`config.mk`:
```
export PLATFORM = asap7
export DESIGN_NAME = if_pc_unit
export DESIGN_NICKNAME = d
export VERILOG_FILES = /design/src/rtl/if_pc_unit.sv
export SDC_FILE = /design/constraint.sdc
export NUM_CORES = 1
export LEC_CHECK = 0
export ABC_CLOCK_PERIOD_IN_PS = 400
export BUFFER_PORTS_ARGS = -buffer_cell BUFx2_ASAP7_75t_R
export CAP_MARGIN = 10
export CORE_MARGIN = 1
export CORE_UTILIZATION = 55
export CORNER = TC
export CTS_CLUSTER_DIAMETER = 10
export CTS_CLUSTER_SIZE = 14
export DETAILED_ROUTE_END_ITERATION = 6
export PLACE_DENSITY = 0.9
export SYNTH_ARGS = -nofsm -noshare
export SYNTH_HDL_FRONTEND = slang
export SYNTH_SLANG_ARGS = --single-unit
```
`constraint.sdc`:
```
# times in ps, capacitances in fF
create_clock -name clk -period 400 [get_ports clk]
set_clock_uncertainty 10 [all_clocks]
set_input_delay 0 -clock clk [delete_from_list [all_inputs] [get_ports clk]]
set_output_delay 0 -clock clk [all_outputs]
set_load 1 [all_outputs]
```
`src/rtl/if_pc_unit.sv`:
```
// Fetch-stage PC: advances by 4, applies exception/eret/branch redirects, parks a branch seen under stall.
// Latency: redirects visible one cycle after sampling; PCStall holds the PC but never drops a taken branch.
module if_pc_unit #(
  parameter logic [31:0] RESET_PC   = 32'h0000_3000,
  parameter logic [31:0] HANDLER_PC = 32'h0000_4180,
  parameter logic [31:0] IM_BASE    = 32'h0000_3000,
  parameter logic [31:0] IM_TOP     = 32'h0000_6ffc
) (
  input  logic        clk,
  input  logic        reset,
  input  logic        PCStall,
  input  logic        BranchTaken,
  input  logic [31:0] BranchTarget,
  input  logic        ExcReq,
  input  logic        EretReq,
  input  logic [31:0] EPC,
  output logic [31:0] IFPC,
  output logic        IFPCError,
  output logic        IFRedirectPending
);

  typedef enum logic {IDLE = 1'b0, PEND = 1'b1} state_t;

  state_t      state;
  state_t      state_nxt;
  logic [31:0] pend_target;
  logic [31:0] pend_target_nxt;
  logic [31:0] pc_nxt;

  always_ff @(posedge clk) begin
    if (!reset) begin
      IFPC        <= RESET_PC;
      state       <= IDLE;
      pend_target <= '0;
    end else begin
      IFPC        <= pc_nxt;
      state       <= state_nxt;
      pend_target <= pend_target_nxt;
    end
  end

  always_comb begin
    pc_nxt          = IFPC;
    state_nxt       = state;
    pend_target_nxt = pend_target;
    if (ExcReq) begin
      pc_nxt    = HANDLER_PC;
      state_nxt = IDLE;
    end else if (EretReq) begin
      pc_nxt    = EPC;
      state_nxt = IDLE;
    end else if (!PCStall) begin
      // A fresh branch outranks the parked one; either way the slot is consumed.
      if (BranchTaken)
        pc_nxt = BranchTarget;
      else if (state == PEND)
        pc_nxt = pend_target;
      else
        pc_nxt = IFPC + 32'd4;
      state_nxt = IDLE;
    end else if (BranchTaken) begin
      pend_target_nxt = BranchTarget;
      state_nxt       = PEND;
    end
  end

  assign IFPCError = (IFPC[1:0] != 2'b00) | (IFPC < IM_BASE) | (IFPC > IM_TOP);
  assign IFRedirectPending = (state == PEND);

endmodule
```
# Yosys cells after proc, flatten, opt, wreduce, memory -nomap -nowiden
# Cells that the tools add are included.
# W data, S select, Z words.
dict set report totals {
  word_cells 24
  in_bits 70
  output_inout_bits 34
  ff_bits 65
}
dict set report classes {
  n_eq_ne 2
  reduce_logical 4
  muxes 5
  magnitude_cmp 2
  n_addsub 1
  n_bitwise 6
}
# cell n
set op_table {}
lappend op_table {{$mux W32} 4}
lappend op_table {{$add A32 B3 Y32 const B} 1}
lappend op_table {{$gt A32 B15 Y1 const B} 1}
lappend op_table {{$lt A32 B14 Y1 const B} 1}
lappend op_table {{$mux W15} 1}
lappend op_table {{$not A1 Y1} 4}
lappend op_table {{$reduce_and A4 Y1} 1}
lappend op_table {{$reduce_or A4 Y1} 1}
lappend op_table {{$ne A3 B1 Y1 const B} 1}
lappend op_table {{$ne A2 B1 Y1 const B} 1}
lappend op_table {{$or A1 B1 Y1} 2}
lappend op_table {{$reduce_bool A2 Y1} 1}
lappend op_table {{$reduce_or A2 Y1} 1}

# Longest topological paths before layout
# Gate-level depths: netlist of run 1.
dict set report depth {
  depth_word 6
  ltp_mapped 7
  depth_no_buf 5
}

# Worst setup path before layout of run 1
# Ideal clock, no wire load.
dict set report synth_path {
  kind {register -> register}
  from {reg IFPC[14]}
  to {reg IFPC[24]}
  arrival_ps 313.5
  path_stages_with_launch 8
  slack_ps 70.1
  setup_time_ps 6.5
  synth_period_minus_slack_ps 329.9
  n_path_buf 2
  t_required_ps 383.5
  cell_sequence {DFFHQNx1 OR5x1 BUFx3 OR5x1 BUFx6f OR3x1 OA211x2 AO221x2}
}
dict set report synth_between {
  elab_chain_cells 5
}
# item line_no
set synth_rtl {}
lappend synth_rtl {{start: declaration} 17} ;# output logic [31:0] IFPC,
lappend synth_rtl {{start signal: assignment} 36} ;# IFPC <= pc_nxt;
lappend synth_rtl {{$add A32 B3 Y32} 59} ;# pc_nxt = IFPC + 32'd4;
lappend synth_rtl {{$mux W32} 56} ;# else if (state == PEND)
lappend synth_rtl {{$mux W32} 54} ;# if (BranchTaken)
lappend synth_rtl {{$mux W32} 52} ;# end else if (!PCStall) begin
lappend synth_rtl {{$mux W32} 49} ;# end else if (EretReq) begin
# No other way between the ends. The select of a mux whose other input is x is not followed.
# A chain may end at the register's enable or synchronous reset.

# Worst setup path after layout of run 1
dict set report layout_path {
  from {reg IFPC[2]}
  to {reg IFPC[12]}
}
dict set report layout_between {
  elab_chain_cells 6
}
# item line_no
set layout_rtl {}
lappend layout_rtl {{$add A32 B3 Y32} 59}
lappend layout_rtl {{$mux W32} 56}
lappend layout_rtl {{$mux W32} 54}
lappend layout_rtl {{$mux W32} 52}
lappend layout_rtl {{$mux W32} 49}
lappend layout_rtl {{$mux W15} 46} ;# if (ExcReq) begin
# No other way between the ends. The select of a mux whose other input is x is not followed.

==> results of run 1 <==
## power by group through the flow
stage | Clock, W | Sequential, W | Combinational, W
3_5_place_dp | 0 | 0.000219 | 0.0000911
2_1_floorplan | 0 | 0.000218 | 0.0000673
4_1_cts | 0.000188 | 0.000211 | 0.000112
3_3_place_gp | 0 | 0.000219 | 0.0000904
5_1_grt | 0.000198 | 0.000212 | 0.000131
6_report | 0.000194 | 0.000212 | 0.000127
## routing by layer
metal  track usage  vias up  part of all wire
M3          0.2870      964              0.47
M2          0.3069     3277              0.26
M1               -     2372                 -
M7               0        -            0.0015
M6               0        2                 0
M5         0.05607        2             0.066
M4         0.04316      201              0.20
## worst max-delay path: cells and delay by family (launching register included)
family | cells | cell delay, ps
compound gates | 2 | 46
simple gates | 2 | 136
buf+inv | 1 | 45
flops | 1 | 80
xor+xnor | 1 | 33
## logic make-up after synthesis
logic type,after synthesis
buffers and inverters,114
and+or+nand+nor,116
xor gates and xnor gates,11
DFF,65
AOI/OAI and AO/OA,188
## layout make-up
class / count / area (µm²) / share of cell area
Sequential cell: 65 / 18.95 / 0.2269
Clock buffer: 16 / 2.420 / 0.02897
Inverter: 73 / 3.193 / 0.03822
Multi-Input combinational cell: 315 / 34.28 / 0.4103
Tap cell: 76 / 2.216 / 0.02653
Timing Repair Buffer: 306 / 22.48 / 0.2691
## final timing paths
| path | depth (start not counted) | endpoint | slack (ps) |
|---|---|---|---|
| worst max-delay path | 6 | IFPC[12] | 34 |
| worst max register to register | 6 | IFPC[12] | 34 |
| worst min register to register | 2 | IFPC[16] | 71 |
| worst min-delay path | 5 | pend_target[11] | 2 |
## placed cells by master, fill, tap and decap left out, drive strengths merged, types with 9 or more instances in the layout
cell type / n
AND3: 16
OA21: 26
AO221: 34
XNOR2: 11
BUF: 322
INV: 73
OR3: 32
NAND2: 12
AO21: 45
DFFHQN: 65
AND2: 9
NOR2: 9
OA211: 56
OR4: 11
## stage by stage
stage	hold WS (ps)	total power (W)	instances
final	2.324	0.0005331	851
after floorplan	-1.004	0.0002849	494
after detailed placement	18.64	0.0003105	640
after CTS	-31.83	0.0005112	789
after global routing	-0.02475	0.0005410	851
after global placement	18.46	0.0003095	640
## flip-flops by register name, summed over array words and instances (netlist names)
signal and cells:
IFPC 32, IFRedirectPending 1, pend_target 32
## what timing repair did
item,in CTS,in global routing
hold buffers,133,62
gates resized for setup,0,0
endpoints found under the hold margin,65,41
==> impl_results.md, run 1 <==
- Status: finished, final reports clean
- RSZ-0062 raised after global routing: no
- Syn Nets: 564
- Finished layout cell area: 83.54 µm²
- Final worst slack: approximately 34 ps
- CTS buffer count: 9
- Total DRC errors in the routed layout: 0
- Crit path top cell by count: OR4x1_ASAP7_75t_R
- Number of clock sinks: 65
- Nets: 840
- Placed Area: 66.91 µm²
- Cell types with the largest area share after synthesis: DFFHQNx1_ASAP7_75t_R 32%, OA211x2_ASAP7_75t_R 11%, AO221x1_ASAP7_75t_R 8.1%, AO21x1_ASAP7_75t_R 6.6%, INVx1_ASAP7_75t_R 5.4%
- Library cell contributing the largest single delay on the critical path: DFFHQNx1_ASAP7_75t_R
- DR WL M4: 411 µm
- Count of mapped cells out of synthesis: just under 500
- Pin count of the biggest net entering global routing: 52
- Max-slew violation count: 0
- FP Rows: 38
- Most used flip-flop cell after synthesis: DFFHQNx1_ASAP7_75t_R
- Remaining Overflow, GRT: 0
- Worst voltage drop across the vdd grid: about 3500 µV
- Beginning of the worst hold path: BranchTarget[11]
- Xor and xnor fraction of the mapped netlist area: 0.02965
- Final hold violations: 0
- Origin of the worst setup path: IFPC[2]
- Vias in the first global route: ~5700
- Fraction of power consumed by sequential logic: 0.397
- Fin util: 0.7854
- Detailed-router iteration count before antenna repair: 4
- Number of vias in the routed layout: 6818
- Minimum clock period: 365.7 ps
- Yosys top cell by area: DFFHQNx1_ASAP7_75t_R
- Final worst-path cycle share: 0.9144
- Power spent charging and discharging nets: 0.0001436 W
- Aggregate routed wire length: 2025 µm
- Clock slew seen by the registers of the worst setup and hold paths: 37 ps
- Max-capacitance violation count: 0
- Critical path, cell by cell: OR4x1 > OR4x1 > BUFx3 > XNOR2x2 > AO21x1 > AO221x1
- Number of buffers inserted by port buffering: 103
- Origin of the critical flop-to-flop path: IFPC[2]
- CTS tree: built
- Max-Slew Margin vs Limit: 0.4532
- GRT Util Overall: 0.1416
- Buffer count from post-CTS setup fixing: 0
- Total negative slack for setup checks: 0 ps
- Most repeated cell in the gate-level netlist after synthesis: INVx1_ASAP7_75t_R
- Largest family of logic cells by synthesized area: compound AO/OA/AOI/OAI gates
- Share of Yosys cell area claimed by the top area cell type: 0.3185
- HPWL reported at the end of detailed placement: 1092 µm
- Type of the tightest min-delay check: in -> reg
- Worst Setup Start Kind: flop
- Post-Syn Area: 59.50 µm²
- Area of the core: 106.4 µm²
- Largest incremental delay on the critical path: between 70 and 80 ps
- Async set-reset flop share out of synthesis: 0
- Wirelength per Cell: 2.380 µm
- Achievable Freq: 2.734 GHz
- Ports: 104
- Number of vias per cell: 8.012
- Antenna-violating nets left: 0
- Distinct cells, synth: 29
- Flip-flop and latch count after synthesis: 65
- Filler Cell Count: 398
- Horizontal die dimension: 12.40 µm
- Clock latency at the later pin of the worst-skew pair: between 60 and 70 ps
- Maximum buffer depth of the clock tree: 2
- Crit-path max FO: 11
- Post-synthesis simple-gate area fraction: 0.1830
- Element type at the critical path end: flop
- List of most frequent post-synthesis cells: 73 x INVx1_ASAP7_75t_R, 65 x DFFHQNx1_ASAP7_75t_R, 56 x OA211x2_ASAP7_75t_R
- Adder-cell area share of the yosys netlist: 0
- Measured slew at the worst slew-check pin: 175.0 ps
- Number of levels in the clock H-tree: 3
- Synth Warn #: 1
- Total die area: 153.8 µm²
- Die height: 12.40 µm
- Critical path type: reg -> reg
- Wire length the detailed router placed on M2: 523 µm
- Clock share of power: 0.364
- Leak Pwr: 75.94 nW
- Combinational group share of total power: 0.239
- Req. time, crit path: between 400 and 500 ps
- Fraction of the yosys area taken by sequential cells: 0.3185
- Power per unit of standard cell area: 6381 mW/mm²
- Starting density of the core: 0.5593
- Setup Viol. Count Final: 0
- Cell Int Power: 0.0003894 W
- Area fraction in compound gates after synthesis: 0.3634
- Proportion of layout cells with a drive suffix above 1: 0.5600
- Antenna Diode Count: 0
- Clock tree root buffer cell: BUFx2_ASAP7_75t_R
- Switching power share of the total: 0.2694
- Mean instance size in the synthesized netlist: 0.1204 µm²
- First-pass GRT wire length: 2757 µm
- Post-placement setup slack: 49.78 ps
- Area growth from synthesis to layout: 40.41%
- Detail Route M3 WL: 952 µm
- Data arrival time at the worst-slack endpoint: 409 ps
- Number of design-rule violations left by the first detailed-router iteration: approximately 290
- Routability congestion estimate from global placement: 0.5754
No activity file was read; power rests on OpenSTA's default activity.
==> run 2, diff against run 1 <==
--- a/config.mk
+++ b/config.mk
@@ -14,7 +14,7 @@
 export CTS_CLUSTER_DIAMETER = 10
 export CTS_CLUSTER_SIZE = 14
 export DETAILED_ROUTE_END_ITERATION = 6
-export PLACE_DENSITY = 0.9
+export PLACE_DENSITY = 0.86
 export SYNTH_ARGS = -nofsm -noshare
 export SYNTH_HDL_FRONTEND = slang
 export SYNTH_SLANG_ARGS = --single-unit
==> impl_results.md, run 2 (same netlist as run 1, synthesis figures left out) <==
- Status: finished, final reports clean
- M3 usage in global routing: 0.2751
- Critical path type: reg -> reg
- Minimum clock period: 360.4 ps
- Origin of the critical flop-to-flop path: IFPC[2]
- Antenna-violating nets left: 0
- Routability congestion estimate from global placement: ~0.57
- Req. time, crit path: 441 ps
- Setup Viol. Count Final: 0
- Max-slew violation count: 0
- Crit-path max FO: 11
- Worst voltage drop across the vdd grid: 2868 µV
- Final worst-path cycle share: 0.9009
- Terminus of the critical flop-to-flop path: IFPC[19]
- Origin of the worst setup path: IFPC[2]
- Worst Reg-to-Reg Cells: 6
- Post-Route Hold Slack: 1.356 ps
- Final hold violations: 0
- Element type at the critical path end: flop
- Ports: 104
- Pin count of the biggest net entering global routing: 64
- Clock tree root buffer cell: BUFx2_ASAP7_75t_R
- Crit path capture: IFPC[19]
- Starting density of the core: 0.5593
- Number of levels in the clock H-tree: 3
- Wirelength per Cell: 2.128 µm
- Detailed-router iteration count before antenna repair: 4
- Remaining Overflow, GRT: 0
- Area of the core: 106.4 µm²
- Clock slew seen by the registers of the worst setup and hold paths: approximately 35 ps
- RSZ-0062 raised after global routing: no
- Most Used Layer, Global Route: M2
- Most common library cell in the layout ignoring fill and taps: BUFx2_ASAP7_75t_R
- M4 track demand over resource: 0.03763
- Max-Slew Margin vs Limit: 0.6646
- FF+latch area: 18.95 µm²
- Total DRC errors in the routed layout: 0
- Filler Cell Count: about 460
- Number of vias per cell: between 7 and 8
- First-pass GRT wire length: 2637 µm
- Worst reg-to-reg setup slack: 40 ps
- Leak Pwr: 73.47 nW
- Number of clock sinks: between 60 and 70
- Power per unit of standard cell area: 5918 mW/mm²
- Total negative slack for setup checks: 0 ps
- Proportion of layout cells with a drive suffix above 1: 0.5459
- Number of vias in the routed layout: about 6300
- Critical path, cell by cell: OR4x1 > OR4x1 > BUFx3 > NOR2x1 > AND5x1 > OR3x1
- Measured slew at the worst slew-check pin: between 100 and 150 ps
- Die height: 12.40 µm
- Vias in the first global route: 5592
- Antenna Diode Count: 0
- Maximum buffer depth of the clock tree: 2
- M2 GRT Util: 0.3014
- Nets: 818
- CTS resizes: 0
- Worst Setup Start Kind: flop
- FP Rows: 38
- Achievable Freq: between 2 and 3 GHz
- Largest incremental delay on the critical path: 78 ps
- Number of design-rule violations left by the first detailed-router iteration: 303
- Clock latency at the later pin of the worst-skew pair: 64 ps
- Total die area: approximately 150 µm²
- Horizontal die dimension: 12.40 µm
- CTS buffer count: 9
- Crit path top cell by count: OR4x1_ASAP7_75t_R
- GRT Util Overall: 0.1338
- Aggregate routed wire length: 1760 µm
- Area growth from synthesis to layout: 36.68%
- Data arrival time at the worst-slack endpoint: 401 ps
- Library cell contributing the largest single delay on the critical path: DFFHQNx1_ASAP7_75t_R
- Combined area of the multi-input logic cells: 34.28 µm²
- Max-capacitance violation count: 0
- HPWL reported at the end of detailed placement: 1111 µm
- CTS tree: built
- Type of the tightest min-delay check: in -> reg
- Number of buffers inserted by port buffering: 103
- Most frequent cells in the layout: 284 x BUFx2_ASAP7_75t_R, 73 x INVx1_ASAP7_75t_R, 65 x DFFHQNx1_ASAP7_75t_R
## run 2: cell count changes in the layout (fill, tap and decap cells not counted), sizes merged
cell,delta
BUF,-24
## run 2: metal layers
layer / vias to the layer above / wire length [µm]
M1: 2326 / -
M2: 3194 / 537
M3: 718 / 845
M4: 91 / 301
M5: 0 / 75
M6: 0 / 0
M7: - / 0
## run 2: worst max-delay path: cells and delay by family, from the launching register on
kind	cells	cell delay [ps]
AND/OR/NAND/NOR	5	213
buffers and inverters	1	44
flip-flops	1	78
## run 2: worst min-delay path by stage
stage                     start  cells past startpoint  slack, ps        to
2_1_floorplan           EPC[16]                      2         -1  IFPC[16]
3_3_place_gp            EPC[16]                      3         19  IFPC[16]
3_5_place_dp            EPC[16]                      3         19  IFPC[16]
4_1_cts                 EPC[25]                      4        -31  IFPC[25]
5_1_grt                  EPC[9]                      5       -0.2   IFPC[9]
6_report       BranchTarget[29]                      5          1  IFPC[29]
## run 2: repair_timing
item,in CTS,in global routing
hold buffers,132,40
hold endpoints to repair,65,23
setup buffers,0,0
## run 2: area by class of cell
| type | count | area share |
|---|---|---|
| multi-input combinational | 315 | 0.4215 |
| sequential | 65 | 0.2331 |
| tap | 76 | 0.02725 |
| inverter | 73 | 0.03926 |
| clock buffer | 14 | 0.02133 |
| timing repair buffer | 284 | 0.2576 |
## run 2: metrics by stage
step	total power (W)	cells	cell area [µm²]	setup slack, ps	util
floorplan	0.0002849	494	59.50	70.07	-
global placement	0.0003099	641	67.05	53.64	0.6303
detailed placement	0.0003112	641	67.05	48.17	0.6303
CTS	0.0004683	787	78.41	43.67	0.7371
global route	0.0004904	827	81.33	34.83	0.7645
finish	0.0004813	827	81.33	39.65	0.7645
## run 2: report_power, final
group / internal (W) / switching, W / leakage [nW]
Sequential: 0.000202 / 0.00000973 / 14.5
Clock: 0.0000771 / 0.0000715 / 2.22
Combinational: 0.0000690 / 0.0000521 / 56.8
Total: 0.000348 / 0.000133 / 73.5
==> run 3, diff against run 2 <==
--- a/config.mk
+++ b/config.mk
@@ -14,7 +14,7 @@
 export CTS_CLUSTER_DIAMETER = 10
 export CTS_CLUSTER_SIZE = 14
 export DETAILED_ROUTE_END_ITERATION = 6
-export PLACE_DENSITY = 0.86
+export PLACE_DENSITY = 0.87
 export SYNTH_ARGS = -nofsm -noshare
 export SYNTH_HDL_FRONTEND = slang
 export SYNTH_SLANG_ARGS = --single-unit
==> impl_results.md, run 3 (same netlist as run 1, synthesis figures left out) <==
- Status: finished, final reports clean
- Area growth from synthesis to layout: 37.15%
- Placed Area: 66.91 µm²
- Number of levels in the clock H-tree: 3
- First-pass GRT wire length: 2615 µm
- Most common library cell in the layout ignoring fill and taps: BUFx2_ASAP7_75t_R
- Measured slew at the worst slew-check pin: 176.5 ps
- Vias in the first global route: 5677
- Number of vias in the routed layout: 6333
- Max-slew violation count: 0
- Crit-path max FO: 11
- Power per unit of standard cell area: 5768 mW/mm²
- Horizontal die dimension: 12.40 µm
- Wire length the detailed router placed on M2: 528 µm
- Detail Route M3 WL: 867 µm
- Req. time, crit path: 441 ps
- Final hold violations: 0
- Ports: about 100
- Worst Reg-to-Reg Cells: 6
- Achievable Freq: 2.765 GHz
- DR WL M4: 310 µm
- Routability congestion estimate from global placement: 0.5788
- Number of vias per cell: 7.584
- Critical path type: reg -> reg
- Pin count of the biggest net entering global routing: 45
- Maximum buffer depth of the clock tree: 2
- Proportion of layout cells with a drive suffix above 1: 0.5507
- Worst Setup Start Kind: flop
- Clock tree root buffer cell: BUFx2_ASAP7_75t_R
- Leak Pwr: approximately 74 nW
- Wirelength per Cell: 2.140 µm
- Origin of the critical flop-to-flop path: IFPC[2]
- Remaining Overflow, GRT: 0
- Number of buffers inserted by port buffering: 103
- Setup Viol. Count Final: 0
- Most frequent cells in the layout: 293 x BUFx2_ASAP7_75t_R, 73 x INVx1_ASAP7_75t_R, 65 x DFFHQNx1_ASAP7_75t_R
- Starting density of the core: 0.5593
- Number of clock sinks: 65
- Clock slew seen by the registers of the worst setup and hold paths: 33 ps
- Element type at the critical path end: flop
- Type of the tightest min-delay check: in -> reg
- Final worst-path cycle share: 0.9042
- Number of design-rule violations left by the first detailed-router iteration: 221
- Die height: 12.40 µm
- Detailed-router iteration count before antenna repair: 5
- Total die area: between 150 and 200 µm²
- Antenna Diode Count: 0
- Clock latency at the later pin of the worst-skew pair: about 64 ps
- CTS tree: built
- HPWL reported at the end of detailed placement: 1109 µm
- Area of the core: 106.4 µm²
- Finished layout cell area: 81.60 µm²
- Worst reg-to-reg setup slack: 38 ps
- Nets: about 820
- RSZ-0062 raised after global routing: no
- Buffer count from post-CTS setup fixing: 0
- Max-Slew Margin vs Limit: 0.4483
- Minimum clock period: 361.7 ps
- CTS buffer count: 9
- Total DRC errors in the routed layout: 0
- Aggregate routed wire length: 1787 µm
- Terminus of the critical flop-to-flop path: IFPC[19]
- Endpoint with the worst hold slack: IFPC[30]
- Worst voltage drop across the vdd grid: 2963 µV
- Antenna-violating nets left: 0
- FP Rows: 38
- Max-capacitance violation count: 0
- GRT Util Overall: 0.1327
- Total negative slack for setup checks: 0 ps
- Beginning of the worst hold path: BranchTarget[30]
- Filler Cell Count: 466
- CTS resizes: 0
- Data arrival time at the worst-slack endpoint: 403 ps
- Cell count of the worst hold path: 5
==> run 3: changes by cell type in the layout (fill, tap and decap cells not counted) <==
cell	delta
BUFx2_ASAP7_75t_R	+9
BUFx10_ASAP7_75t_R	+1
BUFx24_ASAP7_75t_R	-1
BUFx6f_ASAP7_75t_R	-1
==> run 3: final cells by class <==
class                           count  area [µm²]  area share
Inverter                           73       3.193     0.03913
Timing Repair Buffer              290       21.32      0.2612
Tap cell                           76       2.216     0.02716
Clock buffer                       16       1.648     0.02019
Sequential cell                    65       18.95      0.2323
Multi-Input combinational cell    315       34.28      0.4200
==> run 3: critical path, cell delays in order, from the launching register on <==
cell	delay, ps
DFFHQNx1_ASAP7_75t_R	81
OR4x1_ASAP7_75t_R	57
OR4x1_ASAP7_75t_R	76
BUFx3_ASAP7_75t_R	44
NOR2x1_ASAP7_75t_R	20
AND5x1_ASAP7_75t_R	43
OR3x1_ASAP7_75t_R	17
==> run 3: repair_timing <==
action	4_1_cts	5_1_grt
setup endpoints to repair	0	0
endpoints found under the hold margin	65	24
hold buffers	133	46
==> run 3: worst max-delay path by stage <==
stage              from       end  cells past startpoint  slack, ps
6_report        IFPC[2]  IFPC[19]                      6         38
3_3_place_gp    IFPC[2]  IFPC[18]                      6         53
5_1_grt         IFPC[2]  IFPC[19]                      6         32
2_1_floorplan  IFPC[14]  IFPC[24]                      7         70
3_5_place_dp    IFPC[2]  IFPC[18]                      6         49
4_1_cts         IFPC[2]  IFPC[19]                      6         46
==> run 3: routing by layer <==
layer | part of all wire | vias to the layer above | GRT usage
M1 | - | 2340 | -
M2 | 0.30 | 3216 | 0.3031
M3 | 0.49 | 677 | 0.2665
M4 | 0.17 | 100 | 0.03263
M5 | 0.045 | 0 | 0.04654
M6 | 0 | 0 | 0
M7 | 0 | - | 0
==> run 3: through the flow <==
step,setup WS [ps],cells,total power (W),utilization,hold slack (ps)
floorplan,70.07,494,0.0002849,-,-1.004
global placement,53.41,640,0.0003097,0.6290,18.51
detailed placement,49.04,640,0.0003108,0.6290,19.02
CTS,45.68,789,0.0004586,0.7356,-30.77
global route,31.78,835,0.0004799,0.7671,1.134
finish,38.32,835,0.0004707,0.7671,2.737
==> run 3: power by group <==
group          switching (W)  internal [W]  leakage [nW]
sequential        0.00000966      0.000202          14.5
combinational      0.0000526     0.0000697          57.1
clock              0.0000693     0.0000675          1.94
total               0.000132      0.000339          73.5
